File: src/rtl/pulse_train_gen.sv
// pulse_train_gen
//
// Sending end of the single-wire pulse-count interface used by the mod-4
// pulse-counting FSMs. A start request launches a burst of `count`
// single-cycle pulses on x_out, separated by `gap` idle cycles, and ends
// with a one-cycle done strobe. Alongside, a receiver-side model tracks
// how many pulses have gone out (mod 4) and what the detector should say.
//
// Parameters:
//   CNT_W     width of count (up to 2^CNT_W-1 pulses per burst)
//   GAP_W     width of gap (idle cycles between pulses)
// Ports:
//   clk       clock, rising edge
//   rst       asynchronous active-high reset
//   start     burst request, only honoured while idle
//   count     pulses in the burst, latched with an accepted start
//   gap       idle cycles between pulses, latched with an accepted start
//   phase_clr synchronous clear of the phase model (wins over a pulse)
//   x_out     serial pulse output
//   busy      high whenever a burst (including its done cycle) is active
//   done      one-cycle completion strobe
//   phase     pulses sent since the last clear, mod 4
//   y_exp     expected detector output, high when phase is 3
module pulse_train_gen #(
  parameter int CNT_W = 4,
  parameter int GAP_W = 4
) (
  input  logic             clk,
  input  logic             rst,
  input  logic             start,
  input  logic [CNT_W-1:0] count,
  input  logic [GAP_W-1:0] gap,
  input  logic             phase_clr,
  output logic             x_out,
  output logic             busy,
  output logic             done,
  output logic [1:0]       phase,
  output logic             y_exp
);

  typedef enum logic [1:0] {
    IDLE  = 2'd0,
    PULSE = 2'd1,
    GAP   = 2'd2,
    DONE  = 2'd3
  } state_t;

  state_t           state_q, state_d;
  logic [CNT_W-1:0] rem_q, rem_d;
  logic [GAP_W-1:0] gap_q, gap_d;
  logic [GAP_W-1:0] gcnt_q, gcnt_d;
  logic [1:0]       phase_q, phase_d;
  logic             x_out_q, busy_q, done_q, y_exp_q;

  // Next-state logic. rem holds the pulses still to send including the one
  // currently on the wire, so rem==1 in PULSE means this is the last pulse.
  // gcnt is loaded with the full gap and counts down to 1, giving exactly
  // `gap` idle cycles before the next pulse.
  always_comb begin
    state_d = state_q;
    rem_d   = rem_q;
    gap_d   = gap_q;
    gcnt_d  = gcnt_q;
    unique case (state_q)
      IDLE: begin
        if (start) begin
          rem_d   = count;
          gap_d   = gap;
          state_d = (count != '0) ? PULSE : DONE;
        end
      end
      PULSE: begin
        rem_d = rem_q - CNT_W'(1);
        if (rem_q == CNT_W'(1)) begin
          state_d = DONE;
        end else if (gap_q == '0) begin
          state_d = PULSE;
        end else begin
          gcnt_d  = gap_q;
          state_d = GAP;
        end
      end
      GAP: begin
        gcnt_d = gcnt_q - GAP_W'(1);
        if (gcnt_q == GAP_W'(1)) begin
          state_d = PULSE;
        end
      end
      DONE: begin
        state_d = IDLE;
      end
      default: begin
        state_d = IDLE;
      end
    endcase
  end

  // Phase model: counts each cycle x_out was high. A clear in the same
  // cycle as a pulse swallows that pulse.
  always_comb begin
    phase_d = phase_q;
    if (phase_clr) begin
      phase_d = 2'd0;
    end else if (x_out_q) begin
      phase_d = phase_q + 2'd1;
    end
  end

  // All state and the outputs decoded from the next state, so every output
  // comes straight from a flop.
  always_ff @(posedge clk or posedge rst) begin
    if (rst) begin
      state_q <= IDLE;
      rem_q   <= '0;
      gap_q   <= '0;
      gcnt_q  <= '0;
      phase_q <= 2'd0;
      x_out_q <= 1'b0;
      busy_q  <= 1'b0;
      done_q  <= 1'b0;
      y_exp_q <= 1'b0;
    end else begin
      state_q <= state_d;
      rem_q   <= rem_d;
      gap_q   <= gap_d;
      gcnt_q  <= gcnt_d;
      phase_q <= phase_d;
      x_out_q <= (state_d == PULSE);
      busy_q  <= (state_d != IDLE);
      done_q  <= (state_d == DONE);
      y_exp_q <= (phase_d == 2'd3);
    end
  end

  assign x_out = x_out_q;
  assign busy  = busy_q;
  assign done  = done_q;
  assign phase = phase_q;
  assign y_exp = y_exp_q;

endmodule
File: config.mk
export PLATFORM = asap7
export DESIGN_NAME = pulse_train_gen
export DESIGN_NICKNAME = d
export VERILOG_FILES = /design/src/rtl/pulse_train_gen.sv
export SDC_FILE = /design/constraint.sdc
export NUM_CORES = 1
export LEC_CHECK = 0
export ABC_AREA = 1
export BUFFER_PORTS_ARGS = -buffer_cell BUFx2_ASAP7_75t_R
export CAP_MARGIN = 20
export CELL_PAD_IN_SITES_DETAIL_PLACEMENT = 1
export CELL_PAD_IN_SITES_GLOBAL_PLACEMENT = 2
export CORE_ASPECT_RATIO = 1.25
export CORE_MARGIN = 1.2
export CORE_UTILIZATION = 40
export CORNER = BC
export CTS_BUF_LIST = BUFx16f_ASAP7_75t_R
export DETAILED_ROUTE_END_ITERATION = 12
export PLACE_DENSITY = 0.95
export SLEW_MARGIN = 10
export SYNTH_ARGS = -nofsm -noshare
export SYNTH_HDL_FRONTEND = slang
export SYNTH_SLANG_ARGS = --single-unit
File: constraint.sdc
# times in ps, capacitances in fF
create_clock -name clk -period 270 [get_ports clk]
set_input_delay 0 -clock clk [delete_from_list [all_inputs] [get_ports clk]]
set_output_delay 0 -clock clk [all_outputs]
set_load 1 [all_outputs]
==> results of run 1 <==
[flip-flops by register name, summed over array words and instances, names as in the netlist]
name,cells
busy,1
done,1
gap_q,4
gcnt_q,4
phase,2
rem_q,4
state_q,2
x_out,1
y_exp,1
[logic make-up (layout without fill, tap and decap cells)]
family,Yosys count,count (layout)
buffers and inverters,27,61
XOR/XNOR,2,2
AO/OA/AOI/OAI,29,29
other,1,20
flip-flops,20,20
AND/OR/NAND/NOR,59,59
[per-layer routing]
layer / track usage / part of all wire / vias to the layer above
M1: - / - / 514
M6: 0 / 0 / 0
M7: 0 / 0 / -
M3: 0.128 / 0.57 / 37
M5: 0.0253 / 0.044 / 0
M4: 0.0157 / 0.050 / 12
M2: 0.0988 / 0.33 / 703
[per-stage QoR]
step	total power, mW	setup slack [ps]	hold WS (ps)
after floorplan	0.587	113	-0.472
after global placement	0.624	76.2	14.8
after detailed placement	0.634	70.4	15.0
after global routing	0.810	62.6	3.25
final	0.779	69.3	1.43
after CTS	0.784	70.3	0.757
[worst paths after layout]
path,start,to,slack (ps),cells past startpoint
setup / recovery,state_q[1],busy,69,5
max in group asynchronous,rst,rem_q[3],250,2
setup reg to reg,state_q[1],busy,69,5
hold reg to reg,x_out,phase[0],49,2
min in group clk,start,rem_q[2],2,4
hold / removal,rst,busy,1,2
[layout make-up]
type                    instances  area share
clock buffers                   3      0.0406
inverters                      25      0.0517
multi-input cells              90       0.382
flip-flops and latches         20       0.320
well taps                      54      0.0665
tie cells                      20      0.0369
repair buffers                 33       0.102
[repair_timing]
item / in CTS / in global routing
resized for setup: 0 / 0
hold buffers: 16 / 0
endpoints found under the hold margin: 10 / 0
[report_power, final]
part	internal, mW	switching (mW)	total [mW]
Sequential	0.175	0.0602	0.235
Combinational	0.163	0.238	0.400
Clock	0.101	0.0423	0.144
[synth_stat cells]
library cell / count / area [µm²]
AND2x2: 5 / 0.437
AND3x1: 4 / 0.350
AND4x1: 1 / 0.102
AO21x1: 9 / 0.787
AOI21x1: 4 / 0.467
AOI221x1: 1 / 0.204
AOI22x1: 4 / 0.583
BUFx3: 1 / 0.0875
BUFx6f: 1 / 0.146
DFFASRHQNx1: 20 / 7.58
INVx1: 20 / 0.875
INVx2: 1 / 0.0583
INVx3: 4 / 0.292
NAND2x1: 27 / 2.36
NAND2x2: 1 / 0.146
NOR2x1: 16 / 1.40
NOR2x2: 2 / 0.292
NOR3x1: 1 / 0.160
OA21x2: 1 / 0.102
OAI21x1: 10 / 1.17
OR2x2: 2 / 0.175
TIEHIx1: 1 / 0.0437
XOR2x2: 2 / 0.321
[worst max-delay path: stages, from the launching register on]
cell	delay [ps]
DFFASRHQNx1	60
AND3x1	67
INVx2	17
OAI21x1	10
AOI21x1	15
NAND2x1	14
==> impl_metrics.csv, run 1 <==
group,metric,value,unit
run_status,status,"finished clean",
synth,synth_comb_area_leader,"simple AND/OR/NAND/NOR gates",
layout,fin_area,23.7,µm²
sta,hold_viol_final,0,
clock_network,clock-sinks,20,
floorplanning,core,43.3,µm²
layout,post-route-util,0.547,
clock_network,cts_tree,"done",
sta,finalCritPeriodShare,0.743,
route,drt-vias-per-instance,5.17,
clock_network,ctsHtreeMaxLevel,1,
layout,seqCellArea,7.58,µm²
sta,period_needed,201,ps
setup_path,startpoint_type,"flop",
synth,synth.avg_cell_area,0.131,µm²
sta,finClkSkew,1.40,ps
layout,num_antenna_cells,0,
global_route,grt_overflow_total,0,
floorplanning,num_rows,27,
route,wl_m3,196,µm
synth,syn_area,18.1,µm²
floorplanning,ios,18,
synth,yosys.area_share.simple,0.299,
setup_path,cp_max_fo,15,
clock_network,clkTransAtPathRegs,8,ps
setup_path,critPathKind,"reg -> reg",
sta,fin_setup_tns,0,ps
sta,max_freq,4980,MHz
route,wl_m2,113,µm
clock_network,cts_made_buffers,3,
synth,yosys_warnings,1,
synth,synth-compound-area-share,0.182,
sta,relSlewSlack,0.620,
clock_network,cts_root_buf,"BUFx16f",
global_route,grt_pass1_vias,1357,
route,wirelength,342,µm
layout,layout_common_cells,"BUFx2, NAND2x1, INVx1, DFFASRHQNx1, TIEHIx1",
floorplanning,die_w,8.42,µm
synth,synth_seq_cells,20,
sta,finalSetupViolCount,0,
placed_design,hpwl,266,µm
layout,layoutNonFillerInstCount,245,
layout,fillers,327,
flow_run,cap_violations,0,
route,first_pass_iters,2,
clock_network,cts_setup_buffers,0,
route,final_antenna_net_count,0,
sta,grt_setup_unrepaired,"false",
route,drcViolationCount,0,
layout,area_growth,30.5,%
synth,ys_types,23,
route,drtIter0Drc,7,
placed_design,place_congestion,0.470,
synth,seq_area_frac_synth,0.418,
global_route,grt_pass1_wl,579,µm
setup_path,cp.required,284,ps
route,wl_m4,17,µm
power,vdd_drop_max,5050,µV
sta,tightest_slew,122,ps
placed_design,port_buffers,17,
floorplanning,dieArea,83.6,µm²
synth,synthXorXnorAreaFrac,0.0177,
global_route,track_usage,0.0557,
route,avgRoutedWirePerCell,1.40,µm
global_route,grt_max_degree,21,
layout,drive_gt1_frac,0.283,
setup_path,critPathCaptureType,"flop",
route,vias,1266,
placed_design,dp.cells,226,
clock_network,clk_latency,28,ps
layout,final_nets,205,
floorplanning,die_h,9.93,µm
min_path,hold_path.class,"in -> async",
sta,finalMaxSlewViolations,0,
synth,netlist_instances,138,
placed_design,place_area,21.5,µm²
layout,mostFrequentLayoutCell,"BUFx2",
clock_network,clockBufferDepth,2,
synth,synth-adder-area-share,0,
setup_path,cp.arrival,215,ps
power,powerDensity,32900,nW/µm²
power,p_leak,11.5,nW
layout,multi_input_area,9.05,µm²
floorplanning,floorplan.initialDensity,0.419,
Power figures use the tool's default switching activity.
==> run 2: changes to the inputs <==
CORE_UTILIZATION = 34   (was 40)
PLACE_DENSITY = 0.88   (was 0.95)
clock period = 180 ps   (was 270 ps; I/O delays follow)
==> run 2 against run 1 <==
  * Flip-flop and latch count stayed put
  * Via count shrank 1.7%
  * Fmax is 23% higher
  * Global-route usage shrank 0.76 points
  * Final cell count rose by 4.1%
  * Sequential share of layout area shrank 0.79 points
  * Sequential power up 47%
  * Largest cell class unchanged
  * Routed wire length shrank 1.8%
  * Worst hold slack got worse by 0.86 ps
  * Non-clock buffer count grew 5
  * Power increased by 53%
  * Largest power group unchanged
  * Combinational power rose by 56%
==> impl_metrics.csv, run 2 (same netlist as run 1, synthesis figures left out) <==
group,metric,value,unit
setup_path,crit_chain,"NAND2x1 -> NOR2x1 -> INVx1 -> NAND2x1 -> OAI21x1 -> NAND2x1 -> NAND2x1",
setup_path,crit_start,"gap_q[0]",
power,power_frac_comb,0.525,
clock_network,clkTransAtPathRegs,8,ps
power,powerDensity,49000,nW/µm²
flow_run,cap_violations,0,
run_status,status,"finished clean",
route,drcViolationCount,0,
route,final_antenna_net_count,0,
power,swShare,0.430,
setup_path,worstRegToRegCells,7,
clock_network,cts_setup_buffers,0,
floorplanning,floorplan.initialDensity,0.357,
setup_path,critPathMostFrequentCell,"NAND2x1",
setup_path,critPathMaxStageDelay,49,ps
clock_network,ctsHtreeMaxLevel,1,
power,power.internal,0.678,mW
layout,mostFrequentLayoutCell,"BUFx2",
route,wl_m2,118,µm
clock_network,ctsHoldBuffers,17,
clock_network,cts_tree,"done",
layout,fillers,374,
clock_network,clk_latency,29,ps
layout,layout_common_cells,"BUFx2, NAND2x1, INVx1, DFFASRHQNx1, TIEHIx1",
setup_path,cp.arrival,178,ps
sta,finalSetupViolCount,0,
sta,grt_setup_unrepaired,"false",
setup_path,cp_top_family,"simple AND/OR/NAND/NOR gates",
floorplanning,dieArea,94.4,µm²
route,avgRoutedWirePerCell,1.32,µm
clock_network,cts_root_buf,"BUFx16f",
power,p_seq_frac,0.291,
route,wl_m4,19,µm
clock_network,clock-sinks,20,
power,clock_power_share,0.184,
global_route,grt_max_degree,21,
setup_path,cpMaxStageDelayCell,"DFFASRHQNx1",
sta,max_freq,6120,MHz
power,vdd_drop_max,8420,µV
route,wl_m3,190,µm
placed_design,dp.cells,234,
sta,relSlewSlack,0.611,
setup_path,cp_max_fo,4,
clock_network,cts_resized,0,
sta,period_needed,163,ps
layout,layoutNonFillerInstCount,255,
setup_path,critPathCaptureType,"flop",
placed_design,hpwl,268,µm
min_path,min_path_cells,3,
global_route,grt_pass1_vias,1343,
setup_path,path_depth,7,
layout,final_nets,210,
layout,area_growth,33.8,%
layout,seqCellArea,7.58,µm²
placed_design,port_buffers,17,
layout,multi_input_area,9.05,µm²
global_route,grt_pass1_wl,573,µm
setup_path,startpoint_type,"flop",
sta,finClkSkew,1.23,ps
route,vias,1244,
floorplanning,die_w,8.93,µm
setup_path,critPathKind,"reg -> reg",
layout,reg_top3,"gap_q: 4 flops, gcnt_q: 4 flops, rem_q: 4 flops",
layout,drive_gt1_frac,0.305,
sta,fin_setup_tns,0,ps
min_path,worstHoldStart,"start",
clock_network,cts_made_buffers,3,
power,p_leak,11.9,nW
floorplanning,core,50.7,µm²
setup_path,r2r-start,"gap_q[0]",
sta,finalMaxSlewViolations,0,
placed_design,place_congestion,0.474,
route,drt-vias-per-instance,4.88,
layout,num_antenna_cells,0,
route,drtIter0Drc,6,
floorplanning,ios,18,
clock_network,clockBufferDepth,2,
global_route,track_usage,0.0480,
route,wirelength,336,µm
power,power_switching,0.512,mW
route,first_pass_iters,2,
sta,tightest_slew,124,ps
floorplanning,die_h,10.6,µm
setup_path,cp.required,194,ps
min_path,hold_path.class,"in -> reg",
global_route,grt_overflow_total,0,
floorplanning,num_rows,29,
setup_path,path_buf_inv,1,
sta,finalCritPeriodShare,0.907,
sta,hold_viol_final,0,
-- run 2: cell types whose count changed in the layout (fill, tap and decap cells not counted) --
cell / before / now
BUFx2: 33 / 34
BUFx3: 0 / 4
INVx2: 1 / 2
-- run 2: per-layer routing --
layer / vias up / GRT usage / part of all wire
M1: 525 / - / -
M2: 677 / 0.0801 / 0.35
M3: 31 / 0.115 / 0.57
M4: 11 / 0.0199 / 0.057
M5: 0 / 0.0148 / 0.024
M6: 0 / 0 / 0
M7: - / 0 / 0
-- run 2: final cells by class --
type	count	area share
tie cells	20	0.0360
clock buffers	3	0.0396
well taps	58	0.0697
multi-input cells	90	0.373
repair buffers	38	0.117
clock inverters	1	0.00240
inverters	25	0.0505
flip-flops and latches	20	0.312
-- run 2: stage by stage --
| stage | hold slack, ps | instance area, µm² | utilization | setup slack, ps | power (mW) |
|---|---|---|---|---|---|
| floorplan | -0.472 | 19.0 | - | 23.4 | 0.881 |
| global placement | 14.8 | 22.0 | 0.434 | 21.6 | 0.954 |
| detailed placement | 15.1 | 22.0 | 0.434 | 18.1 | 0.965 |
| CTS | 0.837 | 24.3 | 0.478 | 15.5 | 1.20 |
| global route | 1.34 | 24.3 | 0.478 | 8.04 | 1.24 |
| finish | 0.565 | 24.3 | 0.478 | 16.7 | 1.19 |
-- run 2: worst paths after layout --
check / end / slack, ps
min: rem_q[0] / 0.6
min in group asynchronous: busy / 0.9
max: gcnt_q[2] / 17
min reg2reg: phase[0] / 50
max reg2reg: gcnt_q[2] / 17
max in group asynchronous: gap_q[1] / 159
-- run 2: worst reg2reg max path, stage delays in order, from the launching register on --
cell and delay, ps:
DFFASRHQNx1 49, NAND2x1 16, NOR2x1 19, INVx1 15, NAND2x1 12, OAI21x1 17
NAND2x1 10, NAND2x1 9
-- run 2: power groups by stage --
stage | registers, mW | logic (mW) | clock network [mW]
after floorplan | 0.345 | 0.536 | 0
after global placement | 0.347 | 0.607 | 0
after detailed placement | 0.349 | 0.616 | 0
after CTS | 0.348 | 0.631 | 0.223
after global routing | 0.353 | 0.663 | 0.228
final | 0.346 | 0.625 | 0.220
==> run 3: changes to the inputs <==
CAP_MARGIN = unset   (was 20)
CORE_UTILIZATION = 40   (was 34)
PLACE_DENSITY = 0.95   (was 0.88)
clock period = 205 ps   (was 180 ps; I/O delays follow)
==> run 3 against run 2 <==
  * Critical path type unchanged
  * Via count is 1.8% higher
  * Die area down 11%
  * Global-route usage rose by 0.91 points
  * Worst hold slack improved by 0.72 ps
  * Combinational power decreased by 12%
  * Final cell count shrank 2.4%
==> impl_metrics.csv, run 3 (same netlist as run 1, synthesis figures left out) <==
group,metric,value,unit
global_route,grt_pass1_wl,592,µm
route,final_antenna_net_count,0,
global_route,track_usage,0.0571,
sta,finalSetupViolCount,0,
clock_network,cts_tree,"done",
route,vias,1266,
global_route,grt_overflow_total,0,
layout,final_nets,209,
placed_design,place_area,21.8,µm²
power,p_seq_frac,0.287,
clock_network,clkTransAtPathRegs,8,ps
power,power_switching,0.449,mW
layout,reg_top3,"gap_q: 4 flops, gcnt_q: 4 flops, rem_q: 4 flops",
sta,fin_setup_tns,0,ps
sta,finalMaxSlewViolations,0,
power,power_frac_comb,0.532,
placed_design,hpwl,265,µm
clock_network,cts_made_buffers,3,
route,wl_m3,193,µm
setup_path,critPathMaxStageDelay,50,ps
sta,finalCritPeriodShare,0.800,
min_path,hold_path.class,"in -> async",
layout,drive_gt1_frac,0.297,
layout,area_growth,32.4,%
setup_path,startpoint_type,"flop",
placed_design,place_congestion,0.474,
floorplanning,die_w,8.42,µm
floorplanning,dieArea,83.6,µm²
clock_network,clock-sinks,20,
setup_path,path_buf_inv,1,
setup_path,cpMaxStageDelayCell,"DFFASRHQNx1",
clock_network,clk_latency,29,ps
clock_network,cts_setup_buffers,0,
route,first_pass_iters,3,
sta,finClkSkew,1.83,ps
placed_design,pre_cts_slack,43.5,ps
floorplanning,floorplan.initialDensity,0.419,
sta,whs,1.29,ps
setup_path,cp_top_family,"simple AND/OR/NAND/NOR gates",
clock_network,clockBufferDepth,2,
setup_path,cp.arrival,179,ps
route,wl_m2,114,µm
floorplanning,num_rows,27,
setup_path,critPathKind,"reg -> reg",
run_status,status,"finished clean",
sta,relSlewSlack,0.620,
sta,grt_setup_unrepaired,"false",
layout,layout_common_cells,"BUFx2, NAND2x1, INVx1, DFFASRHQNx1, TIEHIx1",
setup_path,cp.required,220,ps
floorplanning,die_h,9.93,µm
sta,tightest_slew,121,ps
sta,period_needed,164,ps
route,drcViolationCount,0,
route,drt-vias-per-instance,5.08,
setup_path,crit_chain,"NAND2x1 -> NOR2x1 -> INVx1 -> NAND2x1 -> OAI21x1 -> NAND2x1 -> NAND2x1",
placed_design,port_buffers,17,
route,wl_m4,24,µm
power,power.total,1.04,mW
sta,finalWorstSetupSlack,41.0,ps
sta,max_freq,6100,MHz
route,wirelength,345,µm
power,vdd_drop_max,7110,µV
power,power.internal,0.591,mW
power,clock_power_share,0.182,
layout,num_antenna_cells,0,
sta,hold_viol_final,0,
flow_run,cap_violations,0,
power,p_leak,11.8,nW
clock_network,cts_root_buf,"BUFx16f",
floorplanning,ios,18,
route,avgRoutedWirePerCell,1.39,µm
floorplanning,core,43.3,µm²
power,powerDensity,43300,nW/µm²
layout,mostFrequentLayoutCell,"BUFx2",
setup_path,critPathMostFrequentCell,"NAND2x1",
clock_network,ctsHtreeMaxLevel,1,
route,drtIter0Drc,25,
power,swShare,0.431,
layout,fin_area,24.0,µm²
global_route,grt_pass1_vias,1336,
setup_path,critPathCaptureType,"flop",
setup_path,cp_max_fo,4,
global_route,grt_max_degree,21,
[run 3: cell types whose count changed in the layout (fill, tap and decap cells not counted)]
| cell | delta |
|---|---|
| INVx2 | -1 |
| BUFx3 | -1 |
[run 3: metrics by stage]
step                       util  std cells
after floorplan               -        157
after global placement    0.504        229
after detailed placement  0.504        229
after CTS                 0.555        249
after global routing      0.555        249
final                     0.555        249
[run 3: what timing repair did]
action                                  4_1_cts  5_1_grt
hold buffers                                 17        0
gates resized for setup                       0        0
endpoints found under the hold margin        10        0
endpoints found under the setup margin        0        0
[run 3: power by group through the flow]
stage | combinational (mW) | sequential [mW] | clock (mW)
4_1_cts | 0.558 | 0.299 | 0.191
3_5_place_dp | 0.544 | 0.301 | 0
5_1_grt | 0.583 | 0.302 | 0.198
3_3_place_gp | 0.537 | 0.299 | 0
6_report | 0.553 | 0.298 | 0.189
2_1_floorplan | 0.471 | 0.303 | 0
[run 3: worst paths after layout]
path                       startpoint    endpoint  slack [ps]  depth (start not counted)
min reg2reg                     x_out    phase[0]          49                          2
min                               rst        done           1                          2
min in group clk                start    rem_q[1]           2                          4
max reg2reg                  gap_q[0]   gcnt_q[0]          41                          7
max                          gap_q[0]   gcnt_q[0]          41                          7
max in group asynchronous         rst  state_q[0]         186                          2
[run 3: cell type report]
cell class	count	area, µm²
multi-input combinational	90	9.05
tap	54	1.57
sequential	20	7.58
inverter	25	1.22
fill	342	19.3
clock buffer	3	0.962
timing repair buffer	37	2.74
tie	20	0.875
[run 3: layer usage]
metal / up-vias / GRT usage / share of wire
M6: 0 / 0 / 0
M2: 687 / 0.101 / 0.33
M1: 522 / - / -
M4: 13 / 0.0234 / 0.070
M3: 44 / 0.128 / 0.56
M5: 0 / 0.0233 / 0.038
M7: - / 0 / 0
